$ cat src/rtl/graphic_unit_sequencer.sv
// ---------------------------------------------------------------------------
// graphic_unit_sequencer
//
// Per-scanline scheduler for the graphic units (string, box/line, chart).
// On every accepted line request the sequencer walks a display list of
// N_UNITS entries in priority order (entry 0 first). It starts each unit
// whose vertical window covers the current line and passes that unit a
// window-relative dy. While a unit runs, its dx/wr/pixel stream is muxed
// onto the single line-buffer write port. When the list is exhausted,
// line_done pulses back to the display timing logic.
//
// Ports
//   clk, reset_n              clock, synchronous active-low reset
//   line_start, line_y        new-line request pulse and absolute line number
//   line_done, busy           list finished pulse / line in progress
//   cfg_we, cfg_idx, cfg_en,  display-list shadow write port
//   cfg_y0, cfg_y1
//   unit_start, unit_dy       one-hot start pulse and window-relative line
//   unit_done, unit_dx,       per-unit done pulse, x position, write strobe
//   unit_wr, unit_pixel       and RGB565 pixel (unit i in slice i)
//   lb_addr, lb_wr, lb_data   registered line-buffer write port
//   timeout_err, err_idx      sticky abort flag and last aborted entry
//   overrun                   sticky: line_start arrived while busy
//
// Unit handshake: the sequencer pulses unit_start[i] for exactly one cycle.
// The unit then owns the line-buffer port until it pulses unit_done[i] for
// one cycle, or until TIMEOUT RUN cycles elapse and the unit is abandoned.
// A write presented in the same cycle as done is still forwarded. Inputs of
// every unit other than the one currently running are ignored.
// ---------------------------------------------------------------------------
module graphic_unit_sequencer #(
    parameter int N_UNITS = 4,
    parameter int LINE_W  = 320,
    parameter int TIMEOUT = 1023,
    localparam int IW     = (N_UNITS > 1) ? $clog2(N_UNITS) : 1
) (
    input  logic                  clk,
    input  logic                  reset_n,
    input  logic                  line_start,
    input  logic [11:0]           line_y,
    output logic                  line_done,
    output logic                  busy,
    input  logic                  cfg_we,
    input  logic [IW-1:0]         cfg_idx,
    input  logic                  cfg_en,
    input  logic [11:0]           cfg_y0,
    input  logic [11:0]           cfg_y1,
    output logic [N_UNITS-1:0]    unit_start,
    output logic [11:0]           unit_dy,
    input  logic [N_UNITS-1:0]    unit_done,
    input  logic [N_UNITS*12-1:0] unit_dx,
    input  logic [N_UNITS-1:0]    unit_wr,
    input  logic [N_UNITS*16-1:0] unit_pixel,
    output logic [11:0]           lb_addr,
    output logic                  lb_wr,
    output logic [15:0]           lb_data,
    output logic                  timeout_err,
    output logic [IW-1:0]         err_idx,
    output logic                  overrun
);

    localparam int CW = (TIMEOUT > 1) ? $clog2(TIMEOUT + 1) : 1;
    localparam logic [CW-1:0]   TO_LAST   = CW'(TIMEOUT - 1);
    localparam logic [12:0]     LINE_W_C  = 13'(LINE_W);
    localparam logic [IW-1:0]   IDX_LAST  = IW'(N_UNITS - 1);

    typedef enum logic [2:0] {
        S_IDLE  = 3'd0,
        S_SCAN  = 3'd1,
        S_START = 3'd2,
        S_RUN   = 3'd3,
        S_DONE  = 3'd4
    } state_t;

    state_t               state_q;
    logic [IW-1:0]        idx_q;
    logic [11:0]          line_y_q;
    logic [CW-1:0]        cnt_q;

    // Shadow table is what software writes; active table is the snapshot
    // used by the line currently being sequenced.
    logic [N_UNITS-1:0]   shd_en_q, shd_en_d;
    logic [11:0]          shd_y0_q [N_UNITS];
    logic [11:0]          shd_y1_q [N_UNITS];
    logic [11:0]          shd_y0_d [N_UNITS];
    logic [11:0]          shd_y1_d [N_UNITS];
    logic [N_UNITS-1:0]   act_en_q;
    logic [11:0]          act_y0_q [N_UNITS];
    logic [11:0]          act_y1_q [N_UNITS];

    logic [N_UNITS-1:0]   unit_start_q;
    logic [11:0]          unit_dy_q;
    logic                 line_done_q;
    logic                 busy_q;
    logic [11:0]          lb_addr_q;
    logic                 lb_wr_q;
    logic [15:0]          lb_data_q;
    logic                 timeout_err_q;
    logic [IW-1:0]        err_idx_q;
    logic                 overrun_q;

    // Signals of the entry / unit selected by idx_q
    logic                 sel_elig;
    logic [11:0]          sel_y0;
    logic                 sel_done;
    logic                 sel_wr;
    logic [11:0]          sel_dx;
    logic [15:0]          sel_pix;
    logic                 idx_last;

    // Shadow next-state with the pending cfg write merged in, so a write in
    // the same cycle as an accepted line_start lands in the snapshot.
    always_comb begin
        shd_en_d = shd_en_q;
        shd_y0_d = shd_y0_q;
        shd_y1_d = shd_y1_q;
        if (cfg_we) begin
            for (int i = 0; i < N_UNITS; i++) begin
                if (cfg_idx == IW'(i)) begin
                    shd_en_d[i] = cfg_en;
                    shd_y0_d[i] = cfg_y0;
                    shd_y1_d[i] = cfg_y1;
                end
            end
        end
    end

    always_comb begin
        sel_elig = 1'b0;
        sel_y0   = '0;
        sel_done = 1'b0;
        sel_wr   = 1'b0;
        sel_dx   = '0;
        sel_pix  = '0;
        for (int i = 0; i < N_UNITS; i++) begin
            if (idx_q == IW'(i)) begin
                // y0 > y1 can never satisfy both bounds, so such a window
                // is naturally never eligible.
                sel_elig = act_en_q[i] && (act_y0_q[i] <= line_y_q) &&
                           (line_y_q <= act_y1_q[i]);
                sel_y0   = act_y0_q[i];
                sel_done = unit_done[i];
                sel_wr   = unit_wr[i];
                sel_dx   = unit_dx[12*i +: 12];
                sel_pix  = unit_pixel[16*i +: 16];
            end
        end
        idx_last = (idx_q == IDX_LAST);
    end

    always_ff @(posedge clk) begin
        if (!reset_n) begin
            state_q       <= S_IDLE;
            idx_q         <= '0;
            line_y_q      <= '0;
            cnt_q         <= '0;
            shd_en_q      <= '0;
            act_en_q      <= '0;
            for (int i = 0; i < N_UNITS; i++) begin
                shd_y0_q[i] <= '0;
                shd_y1_q[i] <= '0;
                act_y0_q[i] <= '0;
                act_y1_q[i] <= '0;
            end
            unit_start_q  <= '0;
            unit_dy_q     <= '0;
            line_done_q   <= 1'b0;
            busy_q        <= 1'b0;
            lb_addr_q     <= '0;
            lb_wr_q       <= 1'b0;
            lb_data_q     <= '0;
            timeout_err_q <= 1'b0;
            err_idx_q     <= '0;
            overrun_q     <= 1'b0;
        end else begin
            shd_en_q <= shd_en_d;
            shd_y0_q <= shd_y0_d;
            shd_y1_q <= shd_y1_d;

            // Pulse outputs default low; the state that owns them raises them.
            unit_start_q <= '0;
            line_done_q  <= 1'b0;
            lb_wr_q      <= 1'b0;

            if (line_start && (state_q != S_IDLE)) begin
                overrun_q <= 1'b1;
            end

            case (state_q)
                S_IDLE: begin
                    if (line_start) begin
                        line_y_q <= line_y;
                        idx_q    <= '0;
                        busy_q   <= 1'b1;
                        act_en_q <= shd_en_d;
                        act_y0_q <= shd_y0_d;
                        act_y1_q <= shd_y1_d;
                        state_q  <= S_SCAN;
                    end
                end

                S_SCAN: begin
                    if (sel_elig) begin
                        unit_start_q <= N_UNITS'(1) << idx_q;
                        unit_dy_q    <= line_y_q - sel_y0;
                        state_q      <= S_START;
                    end else if (idx_last) begin
                        line_done_q  <= 1'b1;
                        state_q      <= S_DONE;
                    end else begin
                        idx_q        <= idx_q + 1'b1;
                    end
                end

                S_START: begin
                    cnt_q   <= '0;
                    state_q <= S_RUN;
                end

                S_RUN: begin
                    lb_wr_q <= sel_wr && ({1'b0, sel_dx} < LINE_W_C);
                    if (sel_wr) begin
                        lb_addr_q <= sel_dx;
                        lb_data_q <= sel_pix;
                    end
                    cnt_q <= cnt_q + 1'b1;
                    // The unit gets exactly TIMEOUT RUN cycles to report done.
                    if (sel_done || (cnt_q == TO_LAST)) begin
                        if (!sel_done) begin
                            timeout_err_q <= 1'b1;
                            err_idx_q     <= idx_q;
                        end
                        if (idx_last) begin
                            line_done_q <= 1'b1;
                            state_q     <= S_DONE;
                        end else begin
                            idx_q       <= idx_q + 1'b1;
                            state_q     <= S_SCAN;
                        end
                    end
                end

                S_DONE: begin
                    busy_q  <= 1'b0;
                    state_q <= S_IDLE;
                end

                default: begin
                    state_q <= S_IDLE;
                end
            endcase
        end
    end

    assign unit_start  = unit_start_q;
    assign unit_dy     = unit_dy_q;
    assign line_done   = line_done_q;
    assign busy        = busy_q;
    assign lb_addr     = lb_addr_q;
    assign lb_wr       = lb_wr_q;
    assign lb_data     = lb_data_q;
    assign timeout_err = timeout_err_q;
    assign err_idx     = err_idx_q;
    assign overrun     = overrun_q;

endmodule

$ cat config.mk
export PLATFORM = ihp-sg13g2
export DESIGN_NAME = graphic_unit_sequencer
export DESIGN_NICKNAME = d
export VERILOG_FILES = /design/src/rtl/graphic_unit_sequencer.sv
export SDC_FILE = /design/constraint.sdc
export NUM_CORES = 1
export LEC_CHECK = 0
export ABC_AREA = 1
export BUFFER_PORTS_ARGS = -buffer_cell sg13g2_buf_2
export CAP_MARGIN = 30
export CELL_PAD_IN_SITES_DETAIL_PLACEMENT = 0
export CELL_PAD_IN_SITES_GLOBAL_PLACEMENT = 2
export CORE_MARGIN = 25
export CORE_UTILIZATION = 38
export DETAILED_ROUTE_END_ITERATION = 8
export PLACE_DENSITY = 0.94
export REMOVE_ABC_BUFFERS = 1
export SYNTH_ARGS = -nofsm -noshare
export SYNTH_HDL_FRONTEND = slang
export SYNTH_SLANG_ARGS = --single-unit
$ cat constraint.sdc
create_clock -name clk -period 2.2 [get_ports clk]
set_input_delay 0.33 -clock clk [delete_from_list [all_inputs] [get_ports clk]]
set_output_delay 0.33 -clock clk [all_outputs]
set_load 0.01 [all_outputs]
==> flow_summary.json, run 1 <==
{
  "antenna_found_initial": 0,
  "port_buffers": 213,
  "synth-simple-area-share": 0.196,
  "cts_buffer_depth": 3,
  "relSlewSlack": 0.864,
  "grt_pass1_wl_mm": 92.8,
  "fin_crit_sh": 0.918,
  "post-route-min-period_ps": 2020,
  "start_kind": "flop",
  "htreeDepth": 3,
  "synthFlopType": "dfrbpq_1",
  "peakVddDrop_mv": 5.28,
  "slowest_delay_ps": 240,
  "internal_power_mw": 10.7,
  "drc": 0,
  "final_common_cell": "tiehi",
  "via_per_inst": 5.68,
  "synth-compound-area-share": 0.212,
  "synth_area_um2": 26800,
  "antenna_left": 0,
  "synth-xor-area-share": 0.00542,
  "start_util": 0.387,
  "postLayoutCellArea_um2": 33100,
  "p_sw_mw": 2.64,
  "swShare": 0.198,
  "drt_iter0_drc": 641,
  "grt_max_degree": 9,
  "hold_class": "in -> reg",
  "slew_violations": 0,
  "fin_tns_setup_ps": 0,
  "timing.fmax_mhz": 495,
  "seqCellArea_um2": 13600,
  "grt_pass1_vias": 13800,
  "fin_ws_ps": 181,
  "gp_congestion": 0.635,
  "rsz0062_at_grt": "no",
  "path_class": "reg -> reg",
  "drv_fanout": 0,
  "vias": 13600,
  "clk_latency_ps": 310,
  "finalNonFillerCells": 2400,
  "cts.reportedPaths.clkPinSlew_ps": 30,
  "powerDensity_nw_per_um2": 404,
  "postPlaceCellArea_um2": 31000,
  "place_inst": 2350,
  "hold_violations": 0,
  "drive_above_1_share": 0.152,
  "fin_worst_skew_ps": 10.7,
  "yosysUniqueCellTypes": 36,
  "synth.area.mux_share": 0,
  "wl_per_cell_um": 25.6,
  "netlist_instances": 1788,
  "slowest_stage": "dfrbpq_1",
  "clock_sinks": 278,
  "path_delay_family": "simple AND/OR/NAND/NOR gates",
  "drt_wl_total_mm": 61.5,
  "cts_tree": "done",
  "setup_viol_count_final": 0,
  "pin_count": 214,
  "n_fill_cell": 4125,
  "yosysWarningCount": 1,
  "seq_power_share": 0.551,
  "critPathBufInv": 4,
  "avgSynthCellArea_um2": 15.0,
  "drtPass1Iterations": 4,
  "drv_cap": 0,
  "grt_remaining_overflow": 0,
  "critPathMaxFanout": 8,
  "hold_slack_ps": 241,
  "clockPowerShare": 0.333,
  "power_mw": 13.4,
  "cp_common_cell": "nor2_2",
  "multi_input_area_um2": 11100,
  "die_h_um": 315,
  "status": "finished clean",
  "layout.nets": 2559,
  "p_leak_nw": 2410,
  "final_cell_mix": "tiehi (278), dfrbpq_1 (275), nor2_1 (269), a21oi_1 (256), buf_2 (236)",
  "path_cells": "inv_4 > buf_1 > nor2_1 > nor3_2 > nand4_1 > nor3_1 > nand4_1 > and2_1 > nor3_2 > nand2_1 > nand2_2 > nor2_2 > nor2b_2 > buf_8 > buf_4 > nand2_1 > nor2_2 > nor2_2",
  "syn2layout_area_growth_pct": 23.6,
  "ys_ff_latch": 278,
  "critPathArrivalTime_ps": 2210,
  "pwr-share-comb": 0.116,
  "place_ws_ps": 94.4,
  "std_cell_rows": 69,
  "track_usage": 0.0792,
  "fin_util": 0.479,
  "ys_seq_area_frac": 0.509,
  "root_buffer": "buf_8",
  "worst_pin_slew_ps": 341,
  "dieArea_um2": 99500,
  "die_w_um": 315,
  "cts_made_buffers": 44,
  "num_tap_cells": 0,
  "endpoint_kind": "flop",
  "insertedDiodeCount": 0,
  "crit_required_ps": 2390,
  "dp_hpwl_mm": 51.0,
  "synth_comb_area_leader": "compound AO/OA/AOI/OAI gates",
  "core_area_um2": 69100
}
[path summary, 6_finish.rpt]
check / startpoint / to / slack, ps / cells after the start
max: line_y_q[6]$_SDFFE_PN0P_ / unit_dy[10]$_SDFFE_PN0P_ / 180 / 18
min: line_y[5] / line_y_q[5]$_SDFFE_PN0P_ / 240 / 3
max reg2reg: line_y_q[6]$_SDFFE_PN0P_ / unit_dy[10]$_SDFFE_PN0P_ / 180 / 18
min reg2reg: err_idx[1]$_SDFFE_PN0P_ / err_idx[1]$_SDFFE_PN0P_ / 290 / 2
[worst reg2reg max path: cells and delay by family (launching register included)]
kind / cells / stage delay [ps]
flip-flops: 1 / 240
buffers and inverters: 4 / 420
AND/OR/NAND/NOR: 14 / 1250
[cells by family after synthesis]
family | Yosys count
xor gates and xnor gates | 10
buffers and inverters | 266
AOI/OAI and AO/OA | 596
other | 1
and+or+nand+nor | 637
DFF | 278
[cell usage after synthesis, types with 8 or more instances]
cell,instances,area [um^2]
buf_1,96,697
nor3_2,8,131
a21oi_1,256,2320
o21ai_1,221,2000
nor2_2,11,120
nor2b_1,26,236
a21oi_2,8,116
nand2b_1,33,299
xnor2_1,8,116
nor2_1,269,1950
nand4_1,13,142
inv_1,124,675
and2_1,19,172
nand3_1,31,281
nand2_1,159,1150
inv_4,8,87.1
dfrbpq_1,278,13600
nor3_1,26,236
a22oi_1,106,1150
buf_8,11,259
buf_4,10,145
nand2_2,19,207
[power by group through the flow]
| stage | Combinational [mW] | Clock (mW) | Sequential (mW) |
|---|---|---|---|
| after floorplan | 0.998 | 0 | 7.36 |
| after global placement | 1.51 | 0 | 7.41 |
| after detailed placement | 1.53 | 0 | 7.41 |
| after CTS | 1.54 | 4.52 | 7.36 |
| after global routing | 1.74 | 4.71 | 7.38 |
| final | 1.55 | 4.46 | 7.36 |
[final cells by class]
class                           count  share of cell area
Inverter                          140              0.0255
Sequential cell                   278               0.412
Timing Repair Buffer              411               0.106
Clock buffer                       49              0.0613
Multi-Input combinational cell   1243               0.334
Clock inverter                      1            0.000219
Tie cell                          278              0.0610
[repair_timing]
item | CTS | global route
resized for setup | 0 | 7
hold buffers | 0 | 0
setup endpoints to repair | 0 | 17
setup buffers | 0 | 0
[routing by layer]
metal | share of wire | global-route usage | vias up | routed length, um
Metal2 | 0.49 | 0.182 | 6190 | 29900
Metal4 | 0.024 | 0.000345 | 6 | 1450
Metal3 | 0.49 | 0.138 | 232 | 30200
Metal5 | 0.000098 | 0 | - | 6
Metal1 | - | - | 7206 | -
[sequential cells by signal, indices dropped and copies added (netlist names), 3 cells and up]
name and count:
unit_dy 12, lb_data 16, line_y_q 12, cnt_q 10, act_y1_q 48, lb_addr 12, act_y0_q 48, unit_start 4
state_q 3, shd_en_q 4, act_en_q 4, shd_y1_q 48, shd_y0_q 48
(Power assumes the default switching activity.)
==> inputs of run 2 (changes only) <==
- ABC_AREA: 1 -> unset
- CORE_UTILIZATION: 38 -> 40
==> run 2 against run 1 <==
  * Flip-flop and latch count is the same
  * Die area grew 2.3%
  * Combinational power grew 31%
  * Utilization grew 1.7 points
  * Critical endpoint is now unit_dy[0]$_SDFFE_PN0P_
  * Clock-buffer cell count is the same
  * Largest power group unchanged
  * Non-clock buffer count shrank 4
  * Sequential power grew 0.7%
  * Cell count shrank 4.9%
==> flow_summary.json, run 2 <==
{
  "status": "finished clean",
  "clk_latency_ps": 310,
  "powerDensity_nw_per_um2": 395,
  "relSlewSlack": 0.823,
  "syn2layout_area_growth_pct": 21.5,
  "peakVddDrop_mv": 12.6,
  "ctsHoldBuffers": 0,
  "cts_made_buffers": 44,
  "insertedDiodeCount": 0,
  "hold_class": "in -> reg",
  "grt_remaining_overflow": 0,
  "route.metal3.wl_mm": 32.2,
  "post-route-min-period_ps": 2060,
  "pin_count": 214,
  "port_buffers": 213,
  "fin_util": 0.495,
  "fin_crit_sh": 0.936,
  "std_cell_rows": 70,
  "avgSynthCellArea_um2": 17.0,
  "fin_worst_skew_ps": 6.37,
  "fin_ws_ps": 142,
  "synth_area_um2": 28900,
  "die_w_um": 319,
  "final_cell_mix": "tiehi (278), dfrbpq_1 (272), buf_2 (241), buf_1 (154), nor2_1 (150)",
  "crit_required_ps": 2370,
  "dr_wl_metal4_mm": 1.87,
  "htreeDepth": 3,
  "finalNonFillerCells": 2283,
  "p_leak_nw": 2430,
  "slowest_stage": "nand4_1",
  "cts.reportedPaths.clkPinSlew_ps": 30,
  "drv_fanout": 0,
  "wl_per_cell_um": 29.1,
  "final_common_cell": "tiehi",
  "ys_ff_latch": 278,
  "num_tap_cells": 0,
  "cts_buffer_depth": 3,
  "holdCritStartpoint": "line_start",
  "drc": 0,
  "path_class": "reg -> reg",
  "netlist_top_cells_count": "dfrbpq_1 (278), nor2_1 (150), nor2b_1 (149)",
  "worst_pin_slew_ps": 444,
  "start_util": 0.408,
  "netlist_instances": 1706,
  "yosysWarningCount": 1,
  "drt_iter0_drc": 700,
  "root_buffer": "buf_8",
  "place_ws_ps": 45.0,
  "clock_sinks": 278,
  "path_cells": "buf_4 > buf_4 > xnor2_1 > nand4_1 > or4_1 > o21ai_1 > a221oi_1 > a21oi_1 > a22oi_1 > a21oi_1 > buf_8 > buf_1 > nor2_1 > nor3_1",
  "r2r-start": "line_y_q[5]$_SDFFE_PN0P_",
  "slowest_delay_ps": 240,
  "dieArea_um2": 102000,
  "place_inst": 2232,
  "core_area_um2": 71000,
  "wl_metal2_mm": 32.3,
  "grt_max_degree": 9,
  "grt_pass1_vias": 13900,
  "crit_path_start": "line_y_q[5]$_SDFFE_PN0P_",
  "cts_tree": "done",
  "yosysTopAreaCell": "dfrbpq_1",
  "drt_wl_total_mm": 66.4,
  "via_per_inst": 5.72,
  "antenna_left": 0,
  "synth.top_cell.area_share": 0.471,
  "critPathArrivalTime_ps": 2230,
  "timing.fmax_mhz": 486,
  "antenna_found_initial": 0,
  "layout.nets": 2442,
  "start_kind": "flop",
  "synthFlopType": "dfrbpq_1",
  "yosysUniqueCellTypes": 35,
  "drv_cap": 0,
  "gp_congestion": 0.643,
  "postLayoutCellArea_um2": 35200,
  "critPathMaxFanout": 8,
  "die_h_um": 319,
  "drtPass1Iterations": 4,
  "synthTopCellsByArea": "dfrbpq_1 (47%), mux2_1 (7.0%), mux4_1 (5.5%)",
  "drive_above_1_share": 0.141,
  "synth_most_common_cell": "dfrbpq_1",
  "postPlaceCellArea_um2": 33000,
  "hold_slack_ps": 240,
  "ys_seq_area_frac": 0.471,
  "hold_violations": 0,
  "dp_hpwl_mm": 54.3,
  "vias": 13100,
  "reg2reg_slack_ps": 140,
  "track_usage": 0.0835,
  "endpoint_kind": "flop",
  "slew_violations": 0,
  "grt_pass1_wl_mm": 99.8,
  "setup_viol_count_final": 0
}
run 2: cell types whose count changed in the layout (fill, tap and decap cells not counted), sizes merged, moves of 39 or more:
cell / delta
o21ai: -155
mux2: +112
nand2: -104
nor2: -129
nor2b: +121
inv: -99
mux4: +42
a22oi: -96
xnor2: +39
and2: +127
nand2b: +59
nor3: +96
a21oi: -191
run 2: worst paths after layout:
kind	to	cells past startpoint
max	unit_dy[0]$_SDFFE_PN0P_	14
min	overrun$_SDFFE_PN0P_	3
max reg2reg	unit_dy[0]$_SDFFE_PN0P_	14
min reg2reg	busy$_SDFFE_PN0P_	2
run 2: cell families after synthesis:
| family | Yosys count | share of synthesized area |
|---|---|---|
| multiplexers | 154 | 0.126 |
| buffers and inverters | 198 | 0.0561 |
| flip-flops | 278 | 0.471 |
| AND/OR/NAND/NOR | 828 | 0.251 |
| XOR/XNOR | 69 | 0.0346 |
| AO/OA/AOI/OAI | 178 | 0.0617 |
| other | 1 | 0.000251 |
run 2: power by group:
part | switching (mW) | internal (mW) | total, mW
clock network | 1.51 | 2.93 | 4.45
registers | 0.187 | 7.22 | 7.41
logic | 1.04 | 0.990 | 2.03
total | 2.74 | 11.1 | 13.9
run 2: timing repair:
| item | 4_1_cts | 5_1_grt |
|---|---|---|
| endpoints found under the setup margin | 0 | 24 |
| setup buffers | 0 | 1 |
| resized for setup | 0 | 24 |
run 2: routing by layer:
metal   vias up  global-route usage  part of all wire
Metal1     6907                   -                 -
Metal2     5938               0.190              0.49
Metal3      217               0.146              0.49
Metal4        0             0.00290             0.028
Metal5        -                   0                 0
run 2: cell type report:
type,count,area [um^2]
multi-input combinational,1229,13700
clock inverter,1,7.26
sequential,278,13600
tie,278,2020
clock buffer,49,2030
fill,4082,35800
inverter,41,230
timing repair buffer,407,3520
run 2: critical path: cells and delay by family, from the launching register on:
kind	cells	cell delay, ps
AND/OR/NAND/NOR	4	630
XOR/XNOR	1	100
AO/OA/AOI/OAI	5	520
buffers and inverters	4	480
flip-flops	1	190
run 2: per-stage QoR:
stage | TNS [ps] | power (mW)
after CTS | 0 | 13.9
after detailed placement | 0 | 9.45
after floorplan | -311990 | 9.02
after global routing | -12.6 | 14.4
after global placement | 0 | 9.42
final | 0 | 13.9
==> inputs of run 3 (changes only) <==
- PLACE_DENSITY: 0.94 -> 0.88
==> run 3 against run 2 <==
  * Largest cell class unchanged
  * Wire length decreased by 0.49%
  * Clock skew up 1.2 ps
  * Critical path depth decreased by 3
  * Critical endpoint is now unit_dy[11]$_SDFFE_PN0P_
  * Via count rose by 0.39%
  * Power up 0.26%
==> flow_summary.json, run 3 (synthesis gave the netlist of run 2 again) <==
{
  "status": "finished clean",
  "postLayoutCellArea_um2": 35100,
  "place_ws_ps": 90.2,
  "relSlewSlack": 0.834,
  "num_tap_cells": 0,
  "setup_viol_count_final": 0,
  "port_buffers": 213,
  "start_kind": "flop",
  "die_w_um": 319,
  "swShare": 0.199,
  "via_per_inst": 5.74,
  "grt_pass1_vias": 13800,
  "start_util": 0.408,
  "final_cell_mix": "tiehi (278), dfrbpq_1 (274), buf_2 (242), buf_1 (157), nor2_1 (150)",
  "pwr-share-comb": 0.147,
  "dieArea_um2": 102000,
  "final_common_cell": "tiehi",
  "drt_wl_total_mm": 66.0,
  "postPlaceCellArea_um2": 33000,
  "path_class": "reg -> reg",
  "endpoint_kind": "flop",
  "grt.busiest_layer": "Metal2",
  "clock_sinks": 278,
  "post-route-min-period_ps": 2060,
  "hold_violations": 0,
  "htreeDepth": 3,
  "metal3_usage": 0.148,
  "drt_iter0_drc": 754,
  "metal4_usage": 0.000373,
  "p_leak_nw": 2420,
  "gp_congestion": 0.632,
  "die_h_um": 319,
  "clk_latency_ps": 310,
  "rr_worst_depth": 11,
  "track_usage": 0.0829,
  "antenna_found_initial": 0,
  "vias": 13100,
  "fin_ws_ps": 143,
  "powerDensity_nw_per_um2": 396,
  "hold_class": "in -> reg",
  "internal_power_mw": 11.2,
  "cts_buffer_depth": 3,
  "p_sw_mw": 2.77,
  "timing.fmax_mhz": 486,
  "grt_remaining_overflow": 0,
  "drc": 0,
  "fin_worst_skew_ps": 7.57,
  "layout.nets": 2444,
  "worst_pin_slew_ps": 417,
  "root_buffer": "buf_8",
  "seq_power_share": 0.532,
  "drtPass1Iterations": 5,
  "insertedDiodeCount": 0,
  "dp_hpwl_mm": 54.0,
  "hold_depth": 3,
  "core_area_um2": 71000,
  "drv_cap": 0,
  "slew_violations": 0,
  "peakVddDrop_mv": 7.51,
  "cts_made_buffers": 44,
  "critPathArrivalTime_ps": 2240,
  "antenna_left": 0,
  "grt_pass1_wl_mm": 98.8,
  "std_cell_rows": 70,
  "cts.reportedPaths.clkPinSlew_ps": 30,
  "drive_above_1_share": 0.138,
  "grtUsagemetal2": 0.186,
  "ctsHoldBuffers": 0,
  "cts_tree": "done",
  "clockPowerShare": 0.321,
  "syn2layout_area_growth_pct": 21.4,
  "critPathMaxFanout": 8,
  "fin_crit_sh": 0.935,
  "pin_count": 214,
  "crit_required_ps": 2390,
  "wl_per_cell_um": 28.9,
  "grt_max_degree": 9,
  "drv_fanout": 0
}
run 3: cell count changes in the layout (fill, tap and decap cells not counted), sizes merged:
cell,before,now
buf,456,458
run 3: layout make-up:
cell class | count | area [um^2]
Clock inverter | 1 | 7.26
Tie cell | 278 | 2020
Clock buffer | 49 | 2030
Inverter | 41 | 232
Fill cell | 4130 | 35900
Sequential cell | 278 | 13600
Multi-Input combinational cell | 1229 | 13700
Timing Repair Buffer | 409 | 3530
run 3: final timing paths:
path	from	to	slack, ps
min	line_start	busy$_SDFFE_PN0P_	240
min reg2reg	overrun$_SDFFE_PN0P_	overrun$_SDFFE_PN0P_	280
max	idx_q[0]$_SDFFE_PN0P_	unit_dy[11]$_SDFFE_PN0P_	140
max reg2reg	idx_q[0]$_SDFFE_PN0P_	unit_dy[11]$_SDFFE_PN0P_	140
run 3: worst max-delay path: stages, from the launching register on:
cell	delay, ps
dfrbpq_1	210
buf_8	120
mux4_1	250
nand2b_2	130
a221oi_1	200
o21ai_1	160
a221oi_1	170
o21ai_1	150
a221oi_1	210
nor2_1	60
or4_1	200
a21oi_2	70
run 3: routing by layer:
| layer | routed length (um) | share of wire |
|---|---|---|
| Metal2 | 31700 | 0.48 |
| Metal3 | 32700 | 0.50 |
| Metal4 | 1570 | 0.024 |
| Metal5 | 76 | 0.0012 |
run 3: what timing repair did:
item	in CTS	in global routing
gates resized for setup	0	14
setup buffers	0	8
hold endpoints to repair	0	0
setup endpoints to repair	0	12
run 3: power groups by stage:
| stage | combinational, mW | clock (mW) | sequential (mW) |
|---|---|---|---|
| finish | 2.04 | 4.47 | 7.41 |
| global route | 2.25 | 4.72 | 7.43 |
| CTS | 2.01 | 4.53 | 7.41 |
| detailed placement | 1.99 | 0 | 7.46 |
| global placement | 1.98 | 0 | 7.45 |
| floorplan | 1.57 | 0 | 7.45 |
run 3: per-stage QoR:
step / std cells / power [mW] / hold WS, ps / utilization / setup TNS [ps]
floorplan: 1826 / 9.02 / 282 / - / -311990
detailed placement: 2227 / 9.46 / 280 / 0.465 / 0
CTS: 2277 / 13.9 / 196 / 0.494 / 0
global route: 2285 / 14.4 / 191 / 0.495 / -18.2
global placement: 2226 / 9.44 / 275 / 0.465 / 0
finish: 2285 / 13.9 / 242 / 0.495 / 0
